$ cat config.mk
export PLATFORM = asap7
export DESIGN_NAME = div_chan_sched
export DESIGN_NICKNAME = d
export VERILOG_FILES = /design/src/rtl/div_chan_sched.sv
export SDC_FILE = /design/constraint.sdc
export NUM_CORES = 1
export LEC_CHECK = 0
export ABC_AREA = 1
export BUFFER_PORTS_ARGS = -buffer_cell BUFx2_ASAP7_75t_R
export CAP_MARGIN = 20
export CORE_ASPECT_RATIO = 0.75
export CORE_MARGIN = 2
export CORE_UTILIZATION = 45
export CORNER = WC
export DETAILED_ROUTE_END_ITERATION = 10
export PLACE_DENSITY = 0.71
export SYNTH_ARGS = -nofsm -noshare
export SYNTH_HDL_FRONTEND = slang
export SYNTH_SLANG_ARGS = --single-unit
$ cat constraint.sdc
# times in ps, capacitances in fF
create_clock -name clk -period 555 [get_ports clk]
set_input_delay 55.5 -clock clk [delete_from_list [all_inputs] [get_ports clk]]
set_output_delay 55.5 -clock clk [all_outputs]
set_load 1 [all_outputs]
$ cat src/rtl/div_chan_sched.sv
// div_chan_sched
//   Round-robin scheduler that shares one serial divider (quotient + weight
//   combine) among NCH delay channels. One requester is granted at a time. Its
//   operands are latched, the divider enable protocol is sequenced
//   (load low, calc high, flush low, commit high), and the 16-bit result is
//   returned tagged with the channel number.
//
// Ports
//   clk, rstn                  clock, asynchronous active-low reset
//   req[NCH]                   per-channel level request
//   dividend_in/divisor_in     29 bits per channel, packed at [29*i +: 29]
//   weight_in                  16 bits per channel, packed at [16*i +: 16]
//   ack[NCH]                   one-cycle pulse when a channel's operands are captured
//   res_valid/res_ch/res_data  one-cycle result strobe; channel and data are held
//   busy                       high whenever the scheduler is not idle
//   div_dividend/div_divisor/div_weight/div_enable   to the divider
//   div_result                 from the divider
//
// state   | meaning
// --------+-------------------------------------------------------------
// IDLE    | waiting for a request; grant taken on the way out
// LOAD    | operands driven, enable low for LOAD_CYC cycles
// CALC    | enable high for CALC_CYC cycles (iterative divide)
// FLUSH   | enable low for one cycle to rearm the divider counter
// COMMIT  | enable high for one cycle; divider publishes its result
// DONE    | result strobed out, pointer advanced past the served channel
module div_chan_sched #(
    parameter int NCH      = 4,
    parameter int LOAD_CYC = 2,
    parameter int CALC_CYC = 33
) (
    input  logic                 clk,
    input  logic                 rstn,
    input  logic [NCH-1:0]       req,
    input  logic [29*NCH-1:0]    dividend_in,
    input  logic [29*NCH-1:0]    divisor_in,
    input  logic [16*NCH-1:0]    weight_in,
    output logic [NCH-1:0]       ack,
    output logic                 res_valid,
    output logic [1:0]           res_ch,
    output logic [15:0]          res_data,
    output logic                 busy,
    output logic [28:0]          div_dividend,
    output logic [28:0]          div_divisor,
    output logic [15:0]          div_weight,
    output logic                 div_enable,
    input  logic [15:0]          div_result
);

    typedef enum logic [2:0] {
        S_IDLE, S_LOAD, S_CALC, S_FLUSH, S_COMMIT, S_DONE
    } state_t;

    state_t         state_q, state_d;
    logic [5:0]     cnt_q, cnt_d;
    logic [1:0]     ptr_q, ptr_d;
    logic [1:0]     gnt_q, gnt_d;
    logic [28:0]    dvd_q, dvd_d;
    logic [28:0]    dvs_q, dvs_d;
    logic [15:0]    wgt_q, wgt_d;
    logic [NCH-1:0] ack_q, ack_d;
    logic           en_q, en_d;
    logic           res_valid_q, res_valid_d;
    logic [1:0]     res_ch_q, res_ch_d;
    logic [15:0]    res_data_q, res_data_d;

    logic           sel_found;
    logic [1:0]     sel_idx;
    logic [1:0]     cand;

    // First asserted request scanning from the round-robin pointer upward.
    always_comb begin
        sel_found = 1'b0;
        sel_idx   = '0;
        cand      = '0;
        for (int k = 0; k < NCH; k++) begin
            cand = ptr_q + 2'(k);
            if (!sel_found && req[cand]) begin
                sel_found = 1'b1;
                sel_idx   = cand;
            end
        end
    end

    always_comb begin
        state_d     = state_q;
        cnt_d       = cnt_q;
        ptr_d       = ptr_q;
        gnt_d       = gnt_q;
        dvd_d       = dvd_q;
        dvs_d       = dvs_q;
        wgt_d       = wgt_q;
        res_ch_d    = res_ch_q;
        res_data_d  = res_data_q;
        ack_d       = '0;
        en_d        = 1'b0;
        res_valid_d = 1'b0;
        case (state_q)
            S_IDLE: begin
                if (sel_found) begin
                    gnt_d   = sel_idx;
                    dvd_d   = dividend_in[sel_idx*29 +: 29];
                    dvs_d   = divisor_in[sel_idx*29 +: 29];
                    wgt_d   = weight_in[sel_idx*16 +: 16];
                    ack_d   = NCH'(1) << sel_idx;
                    cnt_d   = 6'(LOAD_CYC - 1);
                    state_d = S_LOAD;
                end
            end
            S_LOAD: begin
                if (cnt_q == '0) begin
                    cnt_d   = 6'(CALC_CYC - 1);
                    en_d    = 1'b1;
                    state_d = S_CALC;
                end else begin
                    cnt_d = cnt_q - 6'd1;
                end
            end
            S_CALC: begin
                if (cnt_q == '0) begin
                    state_d = S_FLUSH;
                end else begin
                    en_d  = 1'b1;
                    cnt_d = cnt_q - 6'd1;
                end
            end
            S_FLUSH: begin
                en_d    = 1'b1;
                state_d = S_COMMIT;
            end
            S_COMMIT: begin
                res_valid_d = 1'b1;
                res_ch_d    = gnt_q;
                state_d     = S_DONE;
            end
            S_DONE: begin
                res_data_d = div_result;
                ptr_d      = gnt_q + 2'd1;
                state_d    = S_IDLE;
            end
            default: state_d = S_IDLE;
        endcase
    end

    always_ff @(posedge clk or negedge rstn) begin
        if (!rstn) begin
            state_q     <= S_IDLE;
            cnt_q       <= '0;
            ptr_q       <= '0;
            gnt_q       <= '0;
            dvd_q       <= '0;
            dvs_q       <= '0;
            wgt_q       <= '0;
            ack_q       <= '0;
            en_q        <= 1'b0;
            res_valid_q <= 1'b0;
            res_ch_q    <= '0;
            res_data_q  <= '0;
        end else begin
            state_q     <= state_d;
            cnt_q       <= cnt_d;
            ptr_q       <= ptr_d;
            gnt_q       <= gnt_d;
            dvd_q       <= dvd_d;
            dvs_q       <= dvs_d;
            wgt_q       <= wgt_d;
            ack_q       <= ack_d;
            en_q        <= en_d;
            res_valid_q <= res_valid_d;
            res_ch_q    <= res_ch_d;
            res_data_q  <= res_data_d;
        end
    end

    // The divider's result appears during DONE, so it is passed straight
    // through while res_valid is high and held from the register afterwards.
    assign res_data     = res_valid_q ? div_result : res_data_q;
    assign res_valid    = res_valid_q;
    assign res_ch       = res_ch_q;
    assign ack          = ack_q;
    assign busy         = (state_q != S_IDLE);
    assign div_dividend = dvd_q;
    assign div_divisor  = dvs_q;
    assign div_weight   = wgt_q;
    assign div_enable   = en_q;

endmodule
==> flow_summary.json, run 1 <==
{
  "synth_area_um2": 140,
  "slowest_stage": "DFFASRHQNx1",
  "die_y_um": 19.3,
  "fin_nets": 2355,
  "crit_required_ps": 631,
  "rr_worst_depth": 14,
  "crit_path_cell_trace": "BUFx6f, XNOR2x2, OAI21x1, NAND2x2, BUFx3, OAI21x1, OAI21x1, BUFx6f, BUFx12f, BUFx12f, NOR2x1, OAI21x1, NAND2x1, OAI21x1",
  "ys_warn_count": 1,
  "hold_path.class": "input pin to flip-flop",
  "end_kind": "flip-flop",
  "vias_per_cell": 6.56,
  "critPathBufInv": 5,
  "netlist_instances": 1154,
  "tns_ps": -197,
  "hp-start": "divisor_in[69]",
  "synth.avg_cell_area_um2": 0.122,
  "cp.arrival_ps": 639,
  "grt_pass1_vias": 12700,
  "status": "finished with violations",
  "ys_top_cells_by_count": "NOR2x1 (198), INVx1 (181), NAND2x1 (175)",
  "wl_per_cell_um": 2.35,
  "row_count": 56,
  "hold_ws_ps": 6.69,
  "criticalPathCategory": "flip-flop to flip-flop",
  "grt_max_degree": 60,
  "synth_top_area_share_pct": 30.0,
  "synthFlopType": "DFFASRHQNx1",
  "path_max_fanout": 7,
  "grt_overflow": 0,
  "vias": 14100,
  "ant_nets": 0,
  "grt_util_m2_pct": 24.6,
  "numCtsBuffers": 9,
  "diodes": 0,
  "ioPinCount": 417,
  "skew_ps": 6.94,
  "crit_family": "buffers and inverters",
  "gp_congestion": 0.569,
  "portBuffers": 416,
  "die_width_um": 24.4,
  "clock_path_buffers": 2,
  "yosysSeqAreaShare_pct": 30.0,
  "max_freq_mhz": 1770,
  "cts-root-buf": "BUFx4",
  "worstMarginPinSlew_ps": 250,
  "finalCriticalPeriod_ps": 563,
  "maxCapViolCount": 0,
  "worstReg2RegEnd": "div_dividend[13]",
  "violations": "setup timing",
  "hold_viol": 0,
  "yosysMostFrequentCell": "NOR2x1",
  "grt_use_m4_pct": 5.43,
  "clock_latency_ps": 105,
  "utilization_pct": 70.0,
  "slowest_delay_ps": 110,
  "relSlewSlack_pct": 21.9,
  "cts_tree": "built",
  "drv_slew": 0,
  "period_share_pct": 102,
  "async_reset_ff_share_pct": 100,
  "htreeDepth": 3,
  "rsz0062_at_grt": "yes",
  "drive_above_1_share_pct": 44.6,
  "hpwl_mm": 3.54,
  "core-area_um2": 307,
  "startpoint_type": "flip-flop",
  "clk_pin_slew_ps": 51,
  "grt.busiest_layer": "M2",
  "drc": 0,
  "clkSinkCount": 111,
  "r2r-start": "ptr_q[0]",
  "netlist_top_cells_area": "DFFASRHQNx1 (30%), OAI21x1 (14%), NOR2x1 (12%)",
  "use_m3_pct": 23.2,
  "grt_pass1_wl_mm": 7.06,
  "first_pass_iters": 4,
  "synth_cell_types": 31,
  "area_growth_pct": 53.2,
  "synth_seq_cells": 111,
  "hold_path_end": "div_divisor[11]",
  "die_area_um2": 471,
  "place_ws_ps": -16.9,
  "setup_violations": 58,
  "drt_iter0_drc": 191,
  "grtUsageTotal_pct": 11.8,
  "fin_ws_ps": -8.40,
  "synth_top_cell_by_area": "DFFASRHQNx1",
  "ff2ff_setup_slack_ps": -8,
  "cp_common_cell": "OAI21x1",
  "initial_utilization_pct": 45.7,
  "min_path_cells": 4,
  "wirelength_mm": 5.07
}
-- repair_timing --
| action | in CTS | in global routing |
|---|---|---|
| setup buffers | 4 | 18 |
| cloned | 0 | 22 |
| setup endpoints to repair | 73 | 77 |
| endpoints found under the hold margin | 152 | 24 |
| hold buffers | 292 | 27 |
| resized for setup | 19 | 124 |
| pin swaps | 2 | 30 |
-- kinds of logic (layout without fill, tap and decap cells) --
kind of cell              Yosys count  count (layout)  share of synthesized area, %
and+or+nand+nor                   411             411                          26.5
AOI/OAI and AO/OA                 358             358                          31.8
xor gates and xnor gates            4               4                         0.468
buffers and inverters             269            1047                          11.3
other                               1             111                        0.0312
DFF                               111             111                          30.0
-- placed cells by master (no fill, tap or decap), types with 2 or more instances in the layout --
cell,n
BUFx4f,8
XOR2x2,2
INVx2,4
AND3x1,10
TIEHIx1,111
BUFx10,6
NAND2x2,8
NOR3x1,7
BUFx6f,27
DFFASRHQNx1,111
INVx3,2
NOR2x2,17
NOR2x1,183
OAI21x1,163
OA21x2,3
AOI21x1,73
AO22x1,3
BUFx4,10
AO21x1,44
INVx5,3
BUFx3,16
INVx4,2
AOI211x1,69
AND2x2,10
NAND3x1,6
INVx1,178
NAND2x1,169
BUFx2,754
BUFx12f,30
BUFx5,4
-- layout make-up --
type / count / area, um^2
clock buffers: 10 / 1.12
clock inverters: 6 / 0.846
repair buffers: 846 / 70.9
flip-flops and latches: 111 / 42.1
tie cells: 111 / 4.86
multi-input cells: 773 / 83.7
fillers: 1437 / 92.0
inverters: 185 / 8.27
well taps: 112 / 3.27
-- stage by stage --
stage | std cells | area [um^2]
floorplan | 1264 | 145
global placement | 1776 | 179
detailed placement | 1776 | 179
CTS | 2088 | 203
global route | 2154 | 215
finish | 2154 | 215
-- worst max path at each step --
stage | start | endpoint | slack, ps | cells after the start
finish | ptr_q[0] | div_dividend[13] | -8 | 14
global route | ptr_q[0] | div_dividend[13] | -30 | 14
CTS | ptr_q[0] | div_dividend[10] | -5 | 14
detailed placement | ptr_q[0] | div_weight[12] | -17 | 12
global placement | ptr_q[0] | div_weight[11] | -7 | 12
floorplan | ptr_q[0] | div_dividend[10] | 25 | 14
-- metal layers --
layer  vias up  routed length (um)
M2        7316                1600
M7           -                   0
M3        1226                2370
M4         289                 745
M1        5305                   -
M5           2                 354
M6           2                   0
-- flip-flops by register name (all words and copies together) (netlist names) --
signal,cells
div_divisor,29
div_enable,1
ack,4
res_ch,2
div_dividend,29
ptr_q,2
gnt_q,2
res_data_q,16
res_valid,1
cnt_q,6
div_weight,16
state_q,3
-- worst reg2reg max path: cells and delay by family (launching register included) --
kind,cells,stage delay (ps)
buf+inv,5,195
flops,1,110
compound gates,5,108
simple gates,3,72
xor+xnor,1,49
Power of run 1 is left out: the tool's default activity adds up to more than one toggle a clock period on the data nets, which glitch-free logic cannot reach.
==> inputs of run 2 (changes only) <==
- clock period: 555 -> 560 ps (I/O delays scaled with it)
==> flow_summary.json, run 2 (synthesis gave the netlist of run 1 again) <==
{
  "dpl_cell_area_um2": 178,
  "vias": 13700,
  "portBuffers": 416,
  "drv_slew": 0,
  "die_width_um": 24.4,
  "grt_max_degree": 51,
  "path_max_fanout": 11,
  "fill_cells": 1523,
  "status": "finished with violations",
  "period_share_pct": 101,
  "gp_congestion": 0.569,
  "violations": "setup timing",
  "end_kind": "flip-flop",
  "max_freq_mhz": 1780,
  "first_pass_iters": 4,
  "vias_per_cell": 6.47,
  "wl_per_cell_um": 2.26,
  "multi_input_comb_area_um2": 82.5,
  "maxCapViolCount": 0,
  "worstMarginPinSlew_ps": 227,
  "hpwl_mm": 3.50,
  "clkSinkCount": 111,
  "wirelength_mm": 4.77,
  "die_y_um": 19.3,
  "seq_area_um2": 42.1,
  "fin_ws_ps": -3.10,
  "m3_wirelength_mm": 2.13,
  "initial_utilization_pct": 45.7,
  "utilization_pct": 67.3,
  "ant_nets": 0,
  "drc": 0,
  "grt_overflow": 0,
  "grt_pass1_wl_mm": 6.92,
  "hold_viol": 0,
  "setup_violations": 10,
  "finalCriticalPeriod_ps": 563,
  "drt_iter0_drc": 303,
  "min_path_cells": 4,
  "die_area_um2": 471,
  "skew_ps": 10.0,
  "numCtsBuffers": 9,
  "cts_tree": "built",
  "wirelength_m2_mm": 1.56,
  "core-area_um2": 307,
  "area_growth_pct": 47.2,
  "grtUsageTotal_pct": 11.7,
  "diodes": 0,
  "clock_latency_ps": 106,
  "layout_commonest_cell": "BUFx2",
  "layout_common_cells": "BUFx2 (750), NOR2x1 (196), INVx1 (179)",
  "top_layer_used": "M5",
  "final_area_um2": 207,
  "htreeDepth": 3,
  "place_ws_ps": -25.8,
  "drive_above_1_share_pct": 42.4,
  "startpoint_type": "flip-flop",
  "fin_nets": 2312,
  "rsz0062_at_grt": "yes",
  "relSlewSlack_pct": 29.0,
  "row_count": 56,
  "cts-root-buf": "BUFx4",
  "cp.arrival_ps": 640,
  "dr_wl_m4_um": 685,
  "grt_pass1_vias": 12600,
  "ioPinCount": 417,
  "clock_path_buffers": 2,
  "rr_worst_depth": 12,
  "clk_pin_slew_ps": 51,
  "hold_path.class": "input pin to flip-flop",
  "crit_required_ps": 637,
  "criticalPathCategory": "flip-flop to flip-flop"
}
[run 2: worst max-delay path, cell delays in order (launching register included)]
cell         delay (ps)
DFFASRHQNx1         110
BUFx3                49
NAND2x2              26
INVx1                24
OAI21x1              35
NAND2x2              33
AND2x2               40
OAI21x1              28
BUFx6f               50
BUFx2                52
AND2x2               40
NOR3x1               22
OAI21x1              20
[run 2: metal layers]
layer	vias up	global-route usage, %
M7	-	0
M4	273	5.75
M5	0	5.69
M6	0	0
M2	7038	24.5
M3	1120	21.8
M1	5219	-
[run 2: path summary, 6_finish.rpt]
path,from,to,slack (ps)
setup / recovery,ptr_q[0],div_divisor[19],-3
setup reg to reg,ptr_q[0],div_divisor[19],-3
min in group asynchronous,rstn,div_dividend[15],28
hold reg to reg,res_ch[0],res_ch[0],103
max in group asynchronous,rstn,div_divisor[25],455
hold / removal,weight_in[10],div_weight[10],8
[run 2: what timing repair did]
item,4_1_cts,5_1_grt
gates cloned,1,1
setup endpoints to repair,74,74
pin swaps,2,2
setup buffers,6,3
endpoints found under the hold margin,136,45
hold buffers,264,52
[run 2: cell type report]
type                            instances  area share [%]
Clock buffer                           10           0.529
Multi-Input combinational cell        773            39.9
Clock inverter                          6           0.607
Inverter                              185            3.99
Tie cell                              111            2.35
Sequential cell                       111            20.4
Timing Repair Buffer                  803            30.6
Tap cell                              112            1.58
[run 2: stage by stage]
stage / setup TNS [ps] / instances / hold slack (ps)
final: -18.4 / 2111 / 7.78
after floorplan: 0 / 1264 / 27.8
after global placement: -282 / 1768 / 92.9
after global routing: -1312 / 2111 / 0.0240
after detailed placement: -1040 / 1768 / 93.7
after CTS: -66.6 / 2055 / 0.106
Power of run 2 is left out for the same reason.
==> inputs of run 3 (changes only) <==
- PLACE_DENSITY: 0.71 -> 0.74
==> flow_summary.json, run 3 (synthesis gave the netlist of run 1 again) <==
{
  "status": "finished with violations",
  "violations": "setup timing",
  "ioPinCount": 417,
  "layout_commonest_cell": "BUFx2",
  "ant_nets": 0,
  "vias": 13100,
  "clock_latency_ps": 102,
  "hpwl_mm": 3.53,
  "setup_violations": 13,
  "fin_nets": 2194,
  "hold_path.class": "input pin to flip-flop",
  "end_kind": "flip-flop",
  "cts_tree": "built",
  "vias_per_cell": 6.57,
  "wirelength_mm": 4.52,
  "numCtsBuffers": 9,
  "max_freq_mhz": 1770,
  "worstReg2RegEnd": "div_divisor[10]",
  "grtUsageTotal_pct": 10.9,
  "grt_pass1_wl_mm": 6.54,
  "grt_max_degree": 62,
  "area_growth_pct": 40.3,
  "die_width_um": 24.4,
  "diodes": 0,
  "row_count": 56,
  "wl_per_cell_um": 2.27,
  "path_max_fanout": 13,
  "first_pass_iters": 3,
  "portBuffers": 416,
  "wirelength_m2_mm": 1.46,
  "dr_wl_m4_um": 683,
  "startpoint_type": "flip-flop",
  "grt_pass1_vias": 12000,
  "period_share_pct": 101,
  "m3_wirelength_mm": 1.96,
  "die_area_um2": 471,
  "crit_end": "div_divisor[10]",
  "grt_overflow": 0,
  "rsz0062_at_grt": "yes",
  "clock_path_buffers": 2,
  "die_y_um": 19.3,
  "ff2ff_setup_slack_ps": -5,
  "clk_pin_slew_ps": 50,
  "maxCapViolCount": 0,
  "layout_common_cells": "BUFx2 (620), NOR2x1 (198), INVx1 (179)",
  "finalCriticalPeriod_ps": 565,
  "criticalPathCategory": "flip-flop to flip-flop",
  "drt_iter0_drc": 200,
  "skew_ps": 8.96,
  "worstMarginPinSlew_ps": 260,
  "core-area_um2": 307,
  "crit_required_ps": 631,
  "initial_utilization_pct": 45.7,
  "critPathLaunch": "ptr_q[0]",
  "rr_worst_depth": 14,
  "cts-root-buf": "BUFx4",
  "drv_slew": 0,
  "fin_ws_ps": -4.63,
  "relSlewSlack_pct": 18.9,
  "drc": 0,
  "gp_congestion": 0.569,
  "r2r-start": "ptr_q[0]",
  "htreeDepth": 3,
  "tns_ps": -23.0,
  "hold_viol": 0,
  "clkSinkCount": 111,
  "fill_cells": 1537,
  "drive_above_1_share_pct": 38.8,
  "cp.arrival_ps": 636
}
[run 3: changes by cell type in the layout (fill, tap and decap cells not counted), sizes merged]
cell | previous run | this run
BUF | 813 | 696
CKINVDC | 3 | 0
INV | 188 | 190
[run 3: critical path, stage by stage (launching register included)]
cell         delay, ps
DFFASRHQNx1        102
BUFx6f              46
BUFx6f              34
NOR2x2              19
OAI21x1             24
NAND2x2             38
BUFx2               39
AOI21x1             15
NAND2x1             29
BUFx6f              47
BUFx6f              44
AOI21x1             22
OAI21x1             25
NAND2x1             17
OAI21x1             22
[run 3: per-layer routing]
layer | GRT usage, % | vias up
M7 | 0 | -
M6 | 0 | 0
M5 | 5.39 | 2
M4 | 5.52 | 284
M3 | 20.1 | 1073
M2 | 23.0 | 6751
M1 | - | 4983
[run 3: through the flow]
stage,worst slack [ps],instances,cell area [um^2],hold slack (ps),utilization (%)
floorplan,29.8,1264,145,27.8,-
global placement,7.90,1784,180,94.2,58.6
detailed placement,-6.92,1784,180,94.6,58.6
CTS,-2.41,1949,193,0.00852,62.8
global route,-23.5,1993,197,0.0422,64.1
finish,-4.63,1993,197,4.57,64.1
[run 3: worst min path at each step]
stage                                from         endpoint  slack [ps]  cells after the start
final                       weight_in[29]   div_weight[13]           5                      5
after global placement      div_result[8]    res_data_q[8]          94                      2
after global routing        weight_in[55]    div_weight[7]        0.04                      5
after floorplan                      rstn           ack[0]          28                      0
after detailed placement   div_result[11]   res_data_q[11]          95                      2
after CTS                 dividend_in[63]  div_dividend[5]       0.009                      5
[run 3: timing repair]
action,4_1_cts,5_1_grt
gates resized for setup,5,14
setup buffers,2,3
endpoints found under the setup margin,53,77
gates cloned,0,1
pin swaps,0,1
hold endpoints to repair,147,36
hold buffers,147,40
[run 3: layout make-up]
class,count,area [um^2],share of cell area (%)
multi-input cells,773,82.4,41.9
repair buffers,685,54.3,27.6
flip-flops and latches,111,42.1,21.4
inverters,185,8.24,4.18
tie cells,111,4.86,2.47
well taps,112,3.27,1.66
clock buffers,11,1.20,0.607
clock inverters,5,0.496,0.252
Power of run 3 is left out for the same reason.
